`src/rtl/stitch_line_arbiter_pkg.sv`:
```
// Shared types and defaults for the stitch line arbiter: FSM encoding,
// mux select constants and default geometry.
package stitch_pkg;

    typedef enum logic [1:0] {
        ST_IDLE  = 2'd0,
        ST_WAIT  = 2'd1,
        ST_LEFT  = 2'd2,
        ST_RIGHT = 2'd3
    } state_e;

    localparam logic SEL_LEFT  = 1'b0;
    localparam logic SEL_RIGHT = 1'b1;

    localparam int unsigned DEF_DATA_WIDTH  = 16;
    localparam int unsigned DEF_LINE_LEN    = 1024;
    localparam int unsigned DEF_FRAME_LINES = 720;

endpackage

```
`src/rtl/stitch_line_arbiter_if.sv`:
```
// Bundle of the two FWFT FIFO read ports and the stitched output stream.
// The arbiter uses the master modport; the FIFO/downstream side uses slave.
interface stitch_line_arbiter_if #(
    parameter int DATA_WIDTH = stitch_pkg::DEF_DATA_WIDTH
);
    logic [DATA_WIDTH-1:0] l_rdata_i;
    logic                  l_rd_valid_i;
    logic                  l_line_rdy_i;
    logic                  l_rd_en_o;
    logic [DATA_WIDTH-1:0] r_rdata_i;
    logic                  r_rd_valid_i;
    logic                  r_line_rdy_i;
    logic                  r_rd_en_o;
    logic [DATA_WIDTH-1:0] out_data_o;
    logic                  out_valid_o;
    logic                  out_ready_i;
    logic                  out_sol_o;
    logic                  out_eol_o;
    logic                  out_eof_o;

    modport master (
        input  l_rdata_i, l_rd_valid_i, l_line_rdy_i,
        input  r_rdata_i, r_rd_valid_i, r_line_rdy_i,
        input  out_ready_i,
        output l_rd_en_o, r_rd_en_o,
        output out_data_o, out_valid_o, out_sol_o, out_eol_o, out_eof_o
    );

    modport slave (
        output l_rdata_i, l_rd_valid_i, l_line_rdy_i,
        output r_rdata_i, r_rd_valid_i, r_line_rdy_i,
        output out_ready_i,
        input  l_rd_en_o, r_rd_en_o,
        input  out_data_o, out_valid_o, out_sol_o, out_eol_o, out_eof_o
    );
endinterface

```
`src/rtl/stitch_beat_counter.sv`:
```
// Beat counter within a half-line and line counter within a frame,
// exposing the terminal-count flags the arbiter FSM decodes.
module stitch_beat_counter #(
    parameter int LINE_LEN    = 1024,
    parameter int FRAME_LINES = 720
) (
    input  logic clk,
    input  logic rst_n,
    input  logic beat_i,
    input  logic line_beat_i,
    output logic beat_zero_o,
    output logic beat_last_o,
    output logic line_last_o
);
    localparam int CNT_W  = $clog2(LINE_LEN + 1);
    localparam int LCNT_W = $clog2(FRAME_LINES + 1);

    logic [CNT_W-1:0]  beat_cnt_q, beat_cnt_d;
    logic [LCNT_W-1:0] line_cnt_q, line_cnt_d;

    assign beat_zero_o = (beat_cnt_q == '0);
    assign beat_last_o = (beat_cnt_q == CNT_W'(LINE_LEN - 1));
    assign line_last_o = (line_cnt_q == LCNT_W'(FRAME_LINES - 1));

    // Wrapping on the last beat covers both the LEFT->RIGHT and RIGHT->WAIT clears.
    always_comb begin
        beat_cnt_d = beat_cnt_q;
        line_cnt_d = line_cnt_q;
        if (beat_i) begin
            beat_cnt_d = beat_last_o ? '0 : beat_cnt_q + CNT_W'(1);
        end
        if (line_beat_i) begin
            line_cnt_d = line_last_o ? '0 : line_cnt_q + LCNT_W'(1);
        end
    end

    always_ff @(posedge clk or negedge rst_n) begin
        if (!rst_n) begin
            beat_cnt_q <= '0;
            line_cnt_q <= '0;
        end else begin
            beat_cnt_q <= beat_cnt_d;
            line_cnt_q <= line_cnt_d;
        end
    end
endmodule

```
`src/rtl/stitch_line_arbiter.sv`:
```
// Drains LINE_LEN words from the left FIFO then LINE_LEN from the right per
// stitched line. Optional stall counter enabled by STITCH_PERF_CNT_EN.
module stitch_line_arbiter
    import stitch_pkg::*;
#(
    parameter int DATA_WIDTH  = DEF_DATA_WIDTH,
    parameter int LINE_LEN    = DEF_LINE_LEN,
    parameter int FRAME_LINES = DEF_FRAME_LINES
) (
    input  logic                     rd_clk_i,
    input  logic                     sys_rst_n,
    input  logic                     enable_i,
    stitch_line_arbiter_if.master    bus,
    output logic                     busy_o,
    output logic                     underrun_o
`ifdef STITCH_PERF_CNT_EN
    ,
    input  logic                     clr_perf_i,
    output logic [31:0]              stall_cnt_o
`endif
);
    state_e state_q, state_d;
    logic   underrun_q, underrun_d;
    logic   active, sel, sel_valid, accept, eol, line_beat;
    logic   beat_zero, beat_last, line_last;
    logic [DATA_WIDTH-1:0] sel_data;

    stitch_beat_counter #(
        .LINE_LEN   (LINE_LEN),
        .FRAME_LINES(FRAME_LINES)
    ) u_cnt (
        .clk        (rd_clk_i),
        .rst_n      (sys_rst_n),
        .beat_i     (accept),
        .line_beat_i(line_beat),
        .beat_zero_o(beat_zero),
        .beat_last_o(beat_last),
        .line_last_o(line_last)
    );

    always_ff @(posedge rd_clk_i or negedge sys_rst_n) begin
        if (!sys_rst_n) begin
            state_q    <= ST_IDLE;
            underrun_q <= 1'b0;
        end else begin
            state_q    <= state_d;
            underrun_q <= underrun_d;
        end
    end

    // enable_i only matters in IDLE/WAIT and at frame end; a started line always completes.
    always_comb begin
        state_d = state_q;
        case (state_q)
            ST_IDLE:  if (enable_i) state_d = ST_WAIT;
            ST_WAIT: begin
                if (!enable_i)                                state_d = ST_IDLE;
                else if (bus.l_line_rdy_i && bus.r_line_rdy_i) state_d = ST_LEFT;
            end
            ST_LEFT:  if (accept && beat_last) state_d = ST_RIGHT;
            ST_RIGHT: begin
                if (accept && beat_last)
                    state_d = (line_last && !enable_i) ? ST_IDLE : ST_WAIT;
            end
            default:  state_d = ST_IDLE;
        endcase
    end

    // Zero-latency mux; the data bus is forced to 0 outside LEFT/RIGHT so reset blanks it.
    always_comb begin
        active    = (state_q == ST_LEFT) || (state_q == ST_RIGHT);
        sel       = (state_q == ST_RIGHT) ? SEL_RIGHT : SEL_LEFT;
        sel_valid = (sel == SEL_RIGHT) ? bus.r_rd_valid_i : bus.l_rd_valid_i;
        sel_data  = (sel == SEL_RIGHT) ? bus.r_rdata_i : bus.l_rdata_i;
        accept    = active && sel_valid && bus.out_ready_i;
        eol       = (state_q == ST_RIGHT) && beat_last;
        line_beat = accept && eol;

        bus.out_data_o  = active ? sel_data : '0;
        bus.out_valid_o = active && sel_valid;
        bus.l_rd_en_o   = accept && (sel == SEL_LEFT);
        bus.r_rd_en_o   = accept && (sel == SEL_RIGHT);
        bus.out_sol_o   = (state_q == ST_LEFT) && beat_zero;
        bus.out_eol_o   = eol;
        bus.out_eof_o   = eol && line_last;
        busy_o          = (state_q != ST_IDLE);
        underrun_o      = underrun_q;
        underrun_d      = underrun_q || (active && !sel_valid);
    end

`ifdef STITCH_PERF_CNT_EN
    logic [31:0] stall_cnt_q, stall_cnt_d;

    always_comb begin
        stall_cnt_d = stall_cnt_q;
        if (clr_perf_i)
            stall_cnt_d = '0;
        else if (active && bus.out_ready_i && !accept && (stall_cnt_q != '1))
            stall_cnt_d = stall_cnt_q + 32'd1;
    end

    always_ff @(posedge rd_clk_i or negedge sys_rst_n) begin
        if (!sys_rst_n) stall_cnt_q <= '0;
        else            stall_cnt_q <= stall_cnt_d;
    end

    assign stall_cnt_o = stall_cnt_q;
`endif

endmodule

```
`src/flat_wrapper.sv`:
```
// flat-port wrapper written by rule: the top's interface ports become plain ports
module stitch_line_arbiter_flat import stitch_pkg::*;
#(
    parameter int DATA_WIDTH  = DEF_DATA_WIDTH,
    parameter int LINE_LEN    = DEF_LINE_LEN,
    parameter int FRAME_LINES = DEF_FRAME_LINES
)
  (rd_clk_i, sys_rst_n, enable_i, busy_o, underrun_o, bus_l_rdata_i, bus_l_rd_valid_i, bus_l_line_rdy_i, bus_r_rdata_i, bus_r_rd_valid_i, bus_r_line_rdy_i, bus_out_ready_i, bus_l_rd_en_o, bus_r_rd_en_o, bus_out_data_o, bus_out_valid_o, bus_out_sol_o, bus_out_eol_o, bus_out_eof_o);
  stitch_line_arbiter_if #(.DATA_WIDTH(DATA_WIDTH)) bus_i ();
  input  logic rd_clk_i;
  input  logic sys_rst_n;
  input  logic enable_i;
  output logic busy_o;
  output logic underrun_o;
  input wire logic [$bits(bus_i.l_rdata_i)-1:0] bus_l_rdata_i;
  input wire logic [$bits(bus_i.l_rd_valid_i)-1:0] bus_l_rd_valid_i;
  input wire logic [$bits(bus_i.l_line_rdy_i)-1:0] bus_l_line_rdy_i;
  input wire logic [$bits(bus_i.r_rdata_i)-1:0] bus_r_rdata_i;
  input wire logic [$bits(bus_i.r_rd_valid_i)-1:0] bus_r_rd_valid_i;
  input wire logic [$bits(bus_i.r_line_rdy_i)-1:0] bus_r_line_rdy_i;
  input wire logic [$bits(bus_i.out_ready_i)-1:0] bus_out_ready_i;
  output wire logic [$bits(bus_i.l_rd_en_o)-1:0] bus_l_rd_en_o;
  output wire logic [$bits(bus_i.r_rd_en_o)-1:0] bus_r_rd_en_o;
  output wire logic [$bits(bus_i.out_data_o)-1:0] bus_out_data_o;
  output wire logic [$bits(bus_i.out_valid_o)-1:0] bus_out_valid_o;
  output wire logic [$bits(bus_i.out_sol_o)-1:0] bus_out_sol_o;
  output wire logic [$bits(bus_i.out_eol_o)-1:0] bus_out_eol_o;
  output wire logic [$bits(bus_i.out_eof_o)-1:0] bus_out_eof_o;
  assign bus_i.l_rdata_i = bus_l_rdata_i;
  assign bus_i.l_rd_valid_i = bus_l_rd_valid_i;
  assign bus_i.l_line_rdy_i = bus_l_line_rdy_i;
  assign bus_i.r_rdata_i = bus_r_rdata_i;
  assign bus_i.r_rd_valid_i = bus_r_rd_valid_i;
  assign bus_i.r_line_rdy_i = bus_r_line_rdy_i;
  assign bus_i.out_ready_i = bus_out_ready_i;
  assign bus_l_rd_en_o = bus_i.l_rd_en_o;
  assign bus_r_rd_en_o = bus_i.r_rd_en_o;
  assign bus_out_data_o = bus_i.out_data_o;
  assign bus_out_valid_o = bus_i.out_valid_o;
  assign bus_out_sol_o = bus_i.out_sol_o;
  assign bus_out_eol_o = bus_i.out_eol_o;
  assign bus_out_eof_o = bus_i.out_eof_o;
  stitch_line_arbiter #(.DATA_WIDTH(DATA_WIDTH), .LINE_LEN(LINE_LEN), .FRAME_LINES(FRAME_LINES)) u_core (.rd_clk_i(rd_clk_i), .sys_rst_n(sys_rst_n), .enable_i(enable_i), .bus(bus_i), .busy_o(busy_o), .underrun_o(underrun_o));
endmodule
```
`config.mk`:
```
export PLATFORM = asap7
export DESIGN_NAME = stitch_line_arbiter_flat
export DESIGN_NICKNAME = d
export VERILOG_FILES = /design/src/rtl/stitch_line_arbiter_pkg.sv /design/src/rtl/stitch_line_arbiter_if.sv /design/src/rtl/stitch_beat_counter.sv /design/src/rtl/stitch_line_arbiter.sv /design/src/flat_wrapper.sv
export SDC_FILE = /design/constraint.sdc
export NUM_CORES = 1
export LEC_CHECK = 0
export ABC_AREA = 1
export BUFFER_PORTS_ARGS = -buffer_cell BUFx2_ASAP7_75t_R
export CORE_MARGIN = 1.5
export CORE_UTILIZATION = 54
export CORNER = TC
export CTS_BUF_LIST = BUFx8_ASAP7_75t_R
export CTS_CLUSTER_SIZE = 10
export DETAILED_ROUTE_END_ITERATION = 7
export PLACE_DENSITY = 0.84
export RECOVER_POWER = 50
export SLEW_MARGIN = 20
export SYNTH_ARGS = -nofsm -noshare
export SYNTH_HDL_FRONTEND = slang
export SYNTH_SLANG_ARGS = --single-unit
export TNS_END_PERCENT = 50
```
`constraint.sdc`:
```
# times in ps, capacitances in fF
create_clock -name rd_clk_i -period 330 [get_ports rd_clk_i]
set_input_delay 66 -clock rd_clk_i [delete_from_list [all_inputs] [get_ports rd_clk_i]]
set_output_delay 66 -clock rd_clk_i [all_outputs]
set_load 3 [all_outputs]
```
==> out/results.ini, run 1 <==
[pwr]
p_leak_nw = 29.02
power_mw = 0.4795
powerDensity_mw_per_mm2 = 13320
peakVddDrop_v = 0.003276

[status]
status = completed

[critical_path]
crit_arrival_ps = 260
r2r_start = u_core.state_q[0]
start_kind = flip-flop
crit_type = flip-flop to output pin
cp-end-kind = output pin
startpoint = u_core.u_cnt.beat_cnt_q[0]
required_ps = 264
worstPathMaxFanout = 4

[synth]
async_reset_ff_share_pct = 100.0
synth.distinct_cells = 26
synthTopCellsByArea = DFFASRHQNx1, OAI21x1, AO22x1
ys_seq_elements = 24
synth_top_area_cell = DFFASRHQNx1
synthCells = 192
avgSynthCellArea_sq_um = 0.1374
synth_top_area_share_pct = 34.48
synthFlopType = DFFASRHQNx1
syn-cell-area_sq_um = 26.39
synth_common_cells = OAI21x1, INVx1, DFFASRHQNx1, NOR2x1, AO22x1
yosysSeqAreaShare_pct = 34.48
yosysWarnings = 1
synth_most_common_cell = OAI21x1

[sta]
setup-tns-final_ps = 0
slew_headroom_pct = 66.79
setup_viol_count_final = 0
fin_crit_sh_pct = 98.85
rsz0062_at_grt = true
clock_skew_ps = 2.443
worst_pin_slew_ps = 106.3
fmax_mhz = 3065
finalHoldViolations = 0
period_minus_slack_ps = 326.2
drv_slew = 0

[final_layout]
nFillCells = 237
multi_input_area_sq_um = 15.51
fin_cells = 351
final_net_count = 342
final_area_sq_um = 36.00
drive_gt1_share_pct = 41.53
fin_util_pct = 76.56
areaGrowthSynthToFinish_pct = 36.41
antenna_cells = 0
seqCellArea_sq_um = 9.098

[die]
coreArea_sq_um = 47.02
die-width_um = 9.990
rows = 25
initial_utilization_pct = 56.13
die_h_um = 9.990
io_pins = 64
die_area_sq_um = 99.80

[cts]
cts_buffers = 3
root_buffer = BUFx8
clk_latency_ps = 46
htree_levels = 1
cts.sinks = 24
cts_tree = done
path_clk_slew_ps = 17
clock_path_buffers = 2

[global_route]
grt_pass1_wl_um = 943
grt-ovfl-total = 0
grt_max_degree = 25
grt_pass1_vias = 2006
grt_use_total_pct = 7.295

[flow_run]
maxCapViolCount = 0

[route]
highest_layer = M5
route.vias.total = 2212
drtPass1Iterations = 3
wire_per_inst_um = 1.783
via_per_inst = 6.302
detail_route.drc_violations = 0
drt-m2-wl_um = 196
dr_wl_m4_um = 59
m3_length_um = 304
drt_iter0_markers = 28
ant_nets = 0
wirelength_um = 626

[placement]
gp_congestion = 0.5538
dp_hpwl_um = 471.4
post_dp_cell_area_sq_um = 33.50
port_buffers = 63
dp.cells = 330

[min_path]
hold_path_class = input pin to asynchronous set/reset pin

[path summary, 6_finish.rpt]
| check | end | slack [ps] | cells after the start |
|---|---|---|---|
| min | u_core.u_cnt.line_cnt_q[2] | 34 | 1 |
| min reg2reg | u_core.u_cnt.beat_cnt_q[10] | 65 | 1 |
| max in group asynchronous | u_core.state_q[1] | 272 | 1 |
| min in group rd_clk_i | u_core.u_cnt.beat_cnt_q[1] | 63 | 4 |
| max | bus_out_eof_o | 4 | 6 |
| max reg2reg | u_core.u_cnt.beat_cnt_q[8] | 26 | 8 |
[per-stage QoR]
stage          worst slack [ps]  hold slack (ps)
2_1_floorplan             16.59            44.84
5_1_grt                  -4.306            34.42
6_report                  3.784            34.14
3_3_place_gp              41.40            59.56
3_5_place_dp              36.66            61.35
4_1_cts                 0.04818            35.23
[registers in the layout, summed over array words and instances (netlist names)]
name / cells
u_core.u_cnt.line_cnt_q: 10
u_core.u_cnt.beat_cnt_q: 11
u_core.state_q: 2
u_core.underrun_o: 1
[routing by layer]
metal | vias up | global-route usage (%)
M7 | - | 0
M6 | 0 | 0
M5 | 0 | 4.227
M4 | 64 | 2.082
M3 | 167 | 13.85
M2 | 1153 | 15.53
M1 | 828 | -
[report_power, final]
group | leakage (nW) | switching [mW] | internal (mW)
Combinational | 24.0 | 0.152 | 0.132
Clock | 0.955 | 0.0274 | 0.0412
Sequential | 4.06 | 0.0274 | 0.0996
[critical path: stages, from the launching register on]
cell and delay (ps):
DFFASRHQNx1 66, NOR2x1 31, NAND2x2 16, INVx2 14, AND5x1 44, AND2x2 23
BUFx3 20
[repair_timing]
item / CTS / global route
setup buffers: 5 / 12
hold buffers: 0 / 0
resized for setup: 3 / 7
hold endpoints to repair: 0 / 0
pin swaps: 0 / 5
setup endpoints to repair: 21 / 20
[placed cells by master (no fill, tap or decap), types with 2 or more instances in the layout]
master / n
BUFx2: 60
BUFx8: 4
AOI21x1: 8
TIEHIx1: 24
XOR2x2: 9
AO21x1: 5
NAND2x2: 5
AO22x1: 16
AND2x2: 7
BUFx6f: 2
NOR2x2: 5
AND4x1: 3
DFFASRHQNx1: 24
OAI21x1: 27
BUFx3: 26
NOR2x1: 18
OR3x1: 2
XNOR2x2: 4
AND3x1: 6
NAND3x1: 4
NAND2x1: 12
INVx1: 24
INVx2: 2
[logic make-up (layout without fill, tap and decap cells)]
kind of cell              Yosys count  after routing  share of synthesized area, %
xor gates and xnor gates           14             14                         8.564
DFF                                24             24                         34.48
other                               1             24                        0.1657
AOI/OAI and AO/OA                  57             57                         25.75
buffers and inverters              33            119                         7.017
and+or+nand+nor                    63             63                         24.03
[cell type report]
type	count	share of cell area [%]
Timing Repair Buffer	88	19.28
Inverter	27	3.443
Clock buffer	4	1.944
Tie cell	24	2.916
Tap cell	50	4.050
Sequential cell	24	25.27
Multi-Input combinational cell	134	43.09
Power figures use the tool's default switching activity.
==> run 2: changes to the inputs <==
--- a/config.mk
+++ b/config.mk
@@ -13,6 +13,7 @@
 export CTS_BUF_LIST = BUFx8_ASAP7_75t_R
 export CTS_CLUSTER_SIZE = 10
 export DETAILED_ROUTE_END_ITERATION = 7
+export HOLD_SLACK_MARGIN = 3.0
 export PLACE_DENSITY = 0.84
 export RECOVER_POWER = 50
 export SLEW_MARGIN = 20
==> constraint.sdc (replaced) <==
# times in ps, capacitances in fF
create_clock -name rd_clk_i -period 330 [get_ports rd_clk_i]
set_input_delay 33 -clock rd_clk_i [delete_from_list [all_inputs] [get_ports rd_clk_i]]
set_output_delay 33 -clock rd_clk_i [all_outputs]
set_load 3 [all_outputs]
==> out/results.ini, run 2 (same netlist as run 1, synthesis figures left out) <==
[status]
status = completed  ; unchanged

[placement]
dp_hpwl_um = 483.3  ; was 471.4 um
port_buffers = 63  ; unchanged
gp_congestion = 0.5564  ; was 0.5538
dp_slack_ps = 37.44  ; was 36.66 ps
dp.cells = 327  ; was 330

[sta]
worst_pin_slew_ps = 104.9  ; was 106.3 ps
period_minus_slack_ps = 326.7  ; was 326.2 ps
setup_ws_ps = 3.307  ; was 3.784 ps
slew_headroom_pct = 67.22  ; was 66.79%
fin_crit_sh_pct = 99.00  ; was 98.85%
clock_skew_ps = 2.490  ; was 2.443 ps
setup_viol_count_final = 0  ; unchanged
rsz0062_at_grt = true  ; unchanged
fmax_mhz = 3061  ; was 3065 MHz
finalHoldViolations = 0  ; unchanged
drv_slew = 0  ; unchanged

[flow_run]
maxCapViolCount = 0  ; unchanged

[min_path]
hold_path_class = input pin to asynchronous set/reset pin  ; unchanged

[global_route]
grt_use_total_pct = 7.181  ; was 7.295%
grt-ovfl-total = 0  ; unchanged
grt_max_degree = 25  ; unchanged
grt_pass1_vias = 2020  ; was 2006
grt_pass1_wl_um = 930  ; was 943 um

[critical_path]
cp-end-kind = output pin  ; unchanged
crit_arrival_ps = 294  ; was 260 ps
crit_type = flip-flop to output pin  ; unchanged
worstPathMaxFanout = 11  ; was 4
start_kind = flip-flop  ; unchanged
worst_r2r_path_depth = 6  ; was 8
required_ps = 297  ; was 264 ps

[final_layout]
final_cell_mix = BUFx2, OAI21x1, INVx1, DFFASRHQNx1, TIEHIx1  ; was BUFx2, OAI21x1, BUFx3
areaGrowthSynthToFinish_pct = 28.84  ; was 36.41%
antenna_cells = 0  ; unchanged
nFillCells = 278  ; was 237
largest_reg_flops = 11  ; unchanged
final_net_count = 324  ; was 342
fin_util_pct = 72.31  ; was 76.56%
reg_top3 = u_core.u_cnt.beat_cnt_q x11, u_core.u_cnt.line_cnt_q x10, u_core.state_q x2  ; unchanged
top_register = u_core.u_cnt.beat_cnt_q  ; unchanged
final_common_cell = BUFx2  ; unchanged
fin_cells = 333  ; was 351
drive_gt1_share_pct = 36.04  ; was 41.53%

[route]
via_per_inst = 6.204  ; was 6.302
detail_route.drc_violations = 0  ; unchanged
drtPass1Iterations = 3  ; unchanged
drt_iter0_markers = 45  ; was 28
wire_per_inst_um = 1.736  ; was 1.783 um
route.vias.total = 2066  ; was 2212
ant_nets = 0  ; unchanged
wirelength_um = 578  ; was 626 um

[cts]
cts_tree = done  ; unchanged
path_clk_slew_ps = 18  ; was 17 ps
clk_latency_ps = 46  ; about the same
root_buffer = BUFx8  ; unchanged
cts_buffers = 3  ; unchanged
cts.sinks = 24  ; unchanged
htree_levels = 1  ; unchanged
clock_path_buffers = 2  ; unchanged

[die]
initial_utilization_pct = 56.13  ; unchanged
die-width_um = 9.990  ; unchanged
rows = 25  ; unchanged
io_pins = 64  ; unchanged
die_area_sq_um = 99.80  ; unchanged
die_h_um = 9.990  ; unchanged
coreArea_sq_um = 47.02  ; unchanged

[pwr]
powerDensity_mw_per_mm2 = 12730  ; was 13320 mW/mm^2
power_frac_clock_pct = 14.0  ; was 14.3%
power_mw = 0.4330  ; was 0.4795 mW
seq_power_share_pct = 29.5  ; was 26.5%
p_leak_nw = 25.38  ; was 29.02 nW
comb_power_share_pct = 56.5  ; was 59.2%
swShare_pct = 45.22  ; was 43.19%
peakVddDrop_v = 0.003072  ; was 0.003276 V
p_int_mw = 0.2372  ; was 0.2724 mW
switching_power_mw = 0.1958  ; was 0.2071 mW

==> run 2: power groups by stage <==
stage | clock network [mW] | registers (mW) | logic, mW
global placement | 0 | 0.133 | 0.234
detailed placement | 0 | 0.133 | 0.235
floorplan | 0 | 0.126 | 0.184
global route | 0.0636 | 0.129 | 0.256
finish | 0.0608 | 0.128 | 0.244
CTS | 0.0621 | 0.128 | 0.245
==> run 2: final cells by class <==
type / count / area (sq um) / area share (%)
multi-input combinational: 134 / 15.34 / 45.11
sequential: 24 / 9.098 / 26.76
timing repair buffer: 70 / 5.249 / 15.44
tap: 50 / 1.458 / 4.288
inverter: 27 / 1.210 / 3.559
tie: 24 / 1.050 / 3.087
clock buffer: 3 / 0.5249 / 1.544
clock inverter: 1 / 0.07290 / 0.2144
==> run 2: per-stage QoR <==
stage               setup TNS [ps]  cell area (sq um)  hold WS (ps)
floorplan                        0              27.40         11.84
global placement                 0              33.24         53.65
detailed placement               0              33.24         53.73
CTS                              0              34.06         17.29
global route                -6.430              34.00         18.21
finish                           0              34.00         15.52
==> run 2: metal layers <==
layer	vias up	GRT usage (%)	routed length (um)
M4	73	1.633	38
M2	1080	13.34	177
M6	0	0	0
M7	-	0	0
M1	792	-	-
M3	121	15.25	285
M5	0	4.649	76
==> run 2: timing repair <==
action | in CTS | in global routing
setup buffers | 1 | 0
endpoints found under the setup margin | 2 | 2
hold endpoints to repair | 21 | 0
resized for setup | 0 | 1
hold buffers | 1 | 0
==> run 2: path summary, 6_finish.rpt <==
kind / startpoint / end / slack [ps]
worst max-delay path: u_core.state_q[0] / bus_r_rd_en_o / 3
worst min-delay path: sys_rst_n / u_core.u_cnt.beat_cnt_q[1] / 16
worst max register to register: u_core.state_q[0] / u_core.u_cnt.beat_cnt_q[8] / 47
worst min register to register: u_core.u_cnt.beat_cnt_q[1] / u_core.u_cnt.beat_cnt_q[1] / 63
max in group asynchronous: sys_rst_n / u_core.u_cnt.line_cnt_q[7] / 290
min in group rd_clk_i: bus_out_ready_i / u_core.u_cnt.beat_cnt_q[3] / 32
==> run 2: critical path, stage by stage (launching register included) <==
cell	delay, ps
DFFASRHQNx1	85
OAI21x1	34
AOI211x1	38
NAND2x2	46
INVx1	15
BUFx2	26
==> run 3: changes to the inputs <==
==> constraint.sdc (replaced) <==
# times in ps, capacitances in fF
create_clock -name rd_clk_i -period 310 [get_ports rd_clk_i]
set_input_delay 31 -clock rd_clk_i [delete_from_list [all_inputs] [get_ports rd_clk_i]]
set_output_delay 31 -clock rd_clk_i [all_outputs]
set_load 10 [all_outputs]
==> out/results.ini, run 3 (same netlist as run 1, synthesis figures left out) <==
[pwr]
powerDensity_mw_per_mm2 = 16540  ; was 12730 mW/mm^2
p_leak_nw = 27.76  ; was 25.38 nW
peakVddDrop_v = 0.005222  ; was 0.003072 V

[route]
via_per_inst = 6.256  ; was 6.204
drtPass1Iterations = 3  ; unchanged
wirelength_um = 586  ; was 578 um
drt_iter0_markers = 39  ; was 45
ant_nets = 0  ; unchanged
wire_per_inst_um = 1.724  ; was 1.736 um
detail_route.drc_violations = 0  ; unchanged
route.vias.total = 2127  ; was 2066

[global_route]
grt-ovfl-total = 0  ; unchanged
grt_pass1_wl_um = 909  ; was 930 um
grt_use_total_pct = 7.068  ; was 7.181%
grt_max_degree = 25  ; unchanged
grt_pass1_vias = 1974  ; was 2020

[cts]
htree_levels = 1  ; unchanged
clk_latency_ps = 46  ; about the same
path_clk_slew_ps = 17  ; was 18 ps
cts.sinks = 24  ; unchanged
root_buffer = BUFx8  ; unchanged
cts_buffers = 3  ; unchanged
cts_tree = done  ; unchanged
clock_path_buffers = 2  ; unchanged

[status]
status = completed  ; unchanged

[placement]
dp.cells = 329  ; was 327
port_buffers = 63  ; unchanged
gp_congestion = 0.5408  ; was 0.5564
post_dp_cell_area_sq_um = 33.42  ; was 33.24 sq um
dp_hpwl_um = 467.1  ; was 483.3 um

[final_layout]
largest_reg_flops = 11  ; unchanged
fin_cells = 340  ; was 333
final_common_cell = BUFx2  ; unchanged
areaGrowthSynthToFinish_pct = 33.42  ; was 28.84%
final_net_count = 331  ; was 324
antenna_cells = 0  ; unchanged
nFillCells = 267  ; was 278
final_cell_mix = BUFx2, OAI21x1, INVx1, DFFASRHQNx1, TIEHIx1  ; unchanged
reg_top3 = u_core.u_cnt.beat_cnt_q x11, u_core.u_cnt.line_cnt_q x10, u_core.state_q x2  ; unchanged
top_register = u_core.u_cnt.beat_cnt_q  ; unchanged
final_area_sq_um = 35.21  ; was 34.00 sq um
drive_gt1_share_pct = 39.31  ; was 36.04%

[die]
rows = 25  ; unchanged
die_area_sq_um = 99.80  ; unchanged
die-width_um = 9.990  ; unchanged
coreArea_sq_um = 47.02  ; unchanged
die_h_um = 9.990  ; unchanged
io_pins = 64  ; unchanged
initial_utilization_pct = 56.13  ; unchanged

[sta]
period_minus_slack_ps = 304.2
finalHoldViolations = 0  ; unchanged
slew_headroom_pct = 66.32  ; was 67.22%
fmax_mhz = 3287
clock_skew_ps = 2.395  ; was 2.490 ps
drv_slew = 0  ; unchanged
fin_crit_sh_pct = 98.13
rsz0062_at_grt = true  ; unchanged
setup_viol_count_final = 0  ; unchanged
worst_pin_slew_ps = 107.8  ; was 104.9 ps
fin_hold_ws_ps = 13.18  ; was 15.52 ps

[critical_path]
required_ps = 279  ; was 297 ps
worstPathMaxFanout = 16  ; was 11
cp-end-kind = output pin  ; unchanged
crit_type = flip-flop to output pin  ; unchanged
crit_arrival_ps = 273  ; was 294 ps
start_kind = flip-flop  ; unchanged

[min_path]
hold_path_class = input pin to asynchronous set/reset pin  ; unchanged

[flow_run]
maxCapViolCount = 0  ; unchanged

==> run 3: cell count changes in the layout (fill, tap and decap cells not counted), sizes merged <==
cell,before,now
BUF,73,81
INV,28,27
==> run 3: per-stage QoR <==
| step | setup TNS (ps) | setup slack, ps | power (mW) | util [%] |
|---|---|---|---|---|
| 2_1_floorplan | 0 | 8.683 | 0.4132 | - |
| 6_report | 0 | 5.786 | 0.5822 | 74.88 |
| 4_1_cts | 0 | 2.944 | 0.5657 | 73.83 |
| 5_1_grt | -6.241 | -1.300 | 0.5987 | 74.88 |
| 3_3_place_gp | 0 | 32.86 | 0.4774 | 71.07 |
| 3_5_place_dp | 0 | 27.63 | 0.4795 | 71.07 |
==> run 3: worst max-delay path, stage by stage (launching register included) <==
cell	delay [ps]
DFFASRHQNx1	79
BUFx6f	33
NOR2x1	16
BUFx3	32
AO22x1	26
BUFx2	38
==> run 3: routing by layer <==
metal  GRT usage (%)  part of all wire [%]  vias up  wire (um)
M7                 0                     0        -          0
M1                 -                     -      806          -
M2             14.45                    32     1094        188
M4             2.286                   9.4       74         55
M6                 0                     0        0          0
M3             13.66                    46      153        270
M5             4.184                    12        0         72
==> run 3: area by class of cell <==
type / count / area [sq um] / area share [%]
inverters: 27 / 1.225 / 3.478
repair buffers: 77 / 6.153 / 17.47
multi-input cells: 134 / 15.53 / 44.10
flip-flops and latches: 24 / 9.098 / 25.84
clock buffers: 4 / 0.6998 / 1.988
well taps: 50 / 1.458 / 4.141
tie cells: 24 / 1.050 / 2.981
==> run 3: final timing paths <==
kind                            cells after the start  slack [ps]                        start                           to
min in group rd_clk_i                               4          29              bus_out_ready_i   u_core.u_cnt.beat_cnt_q[3]
worst min-delay path                                2          13                    sys_rst_n   u_core.u_cnt.line_cnt_q[2]
worst min register to register                      1          61  u_core.u_cnt.beat_cnt_q[10]  u_core.u_cnt.beat_cnt_q[10]
worst max register to register                      8          31            u_core.state_q[0]   u_core.u_cnt.line_cnt_q[9]
max in group asynchronous                           2         270                    sys_rst_n            u_core.state_q[1]
worst max-delay path                                5           6            u_core.state_q[1]            bus_out_data_o[2]
==> run 3: report_power, final <==
group | switching, mW | internal (mW)
combinational | 0.239 | 0.133
sequential | 0.0313 | 0.106
clock | 0.0290 | 0.0438
total | 0.299 | 0.283
==> run 3: timing repair <==
action / 4_1_cts / 5_1_grt
pin swaps: 2 / 1
hold buffers: 1 / 0
setup buffers: 4 / 2
endpoints found under the hold margin: 24 / 0
gates resized for setup: 6 / 15
endpoints found under the setup margin: 2 / 20
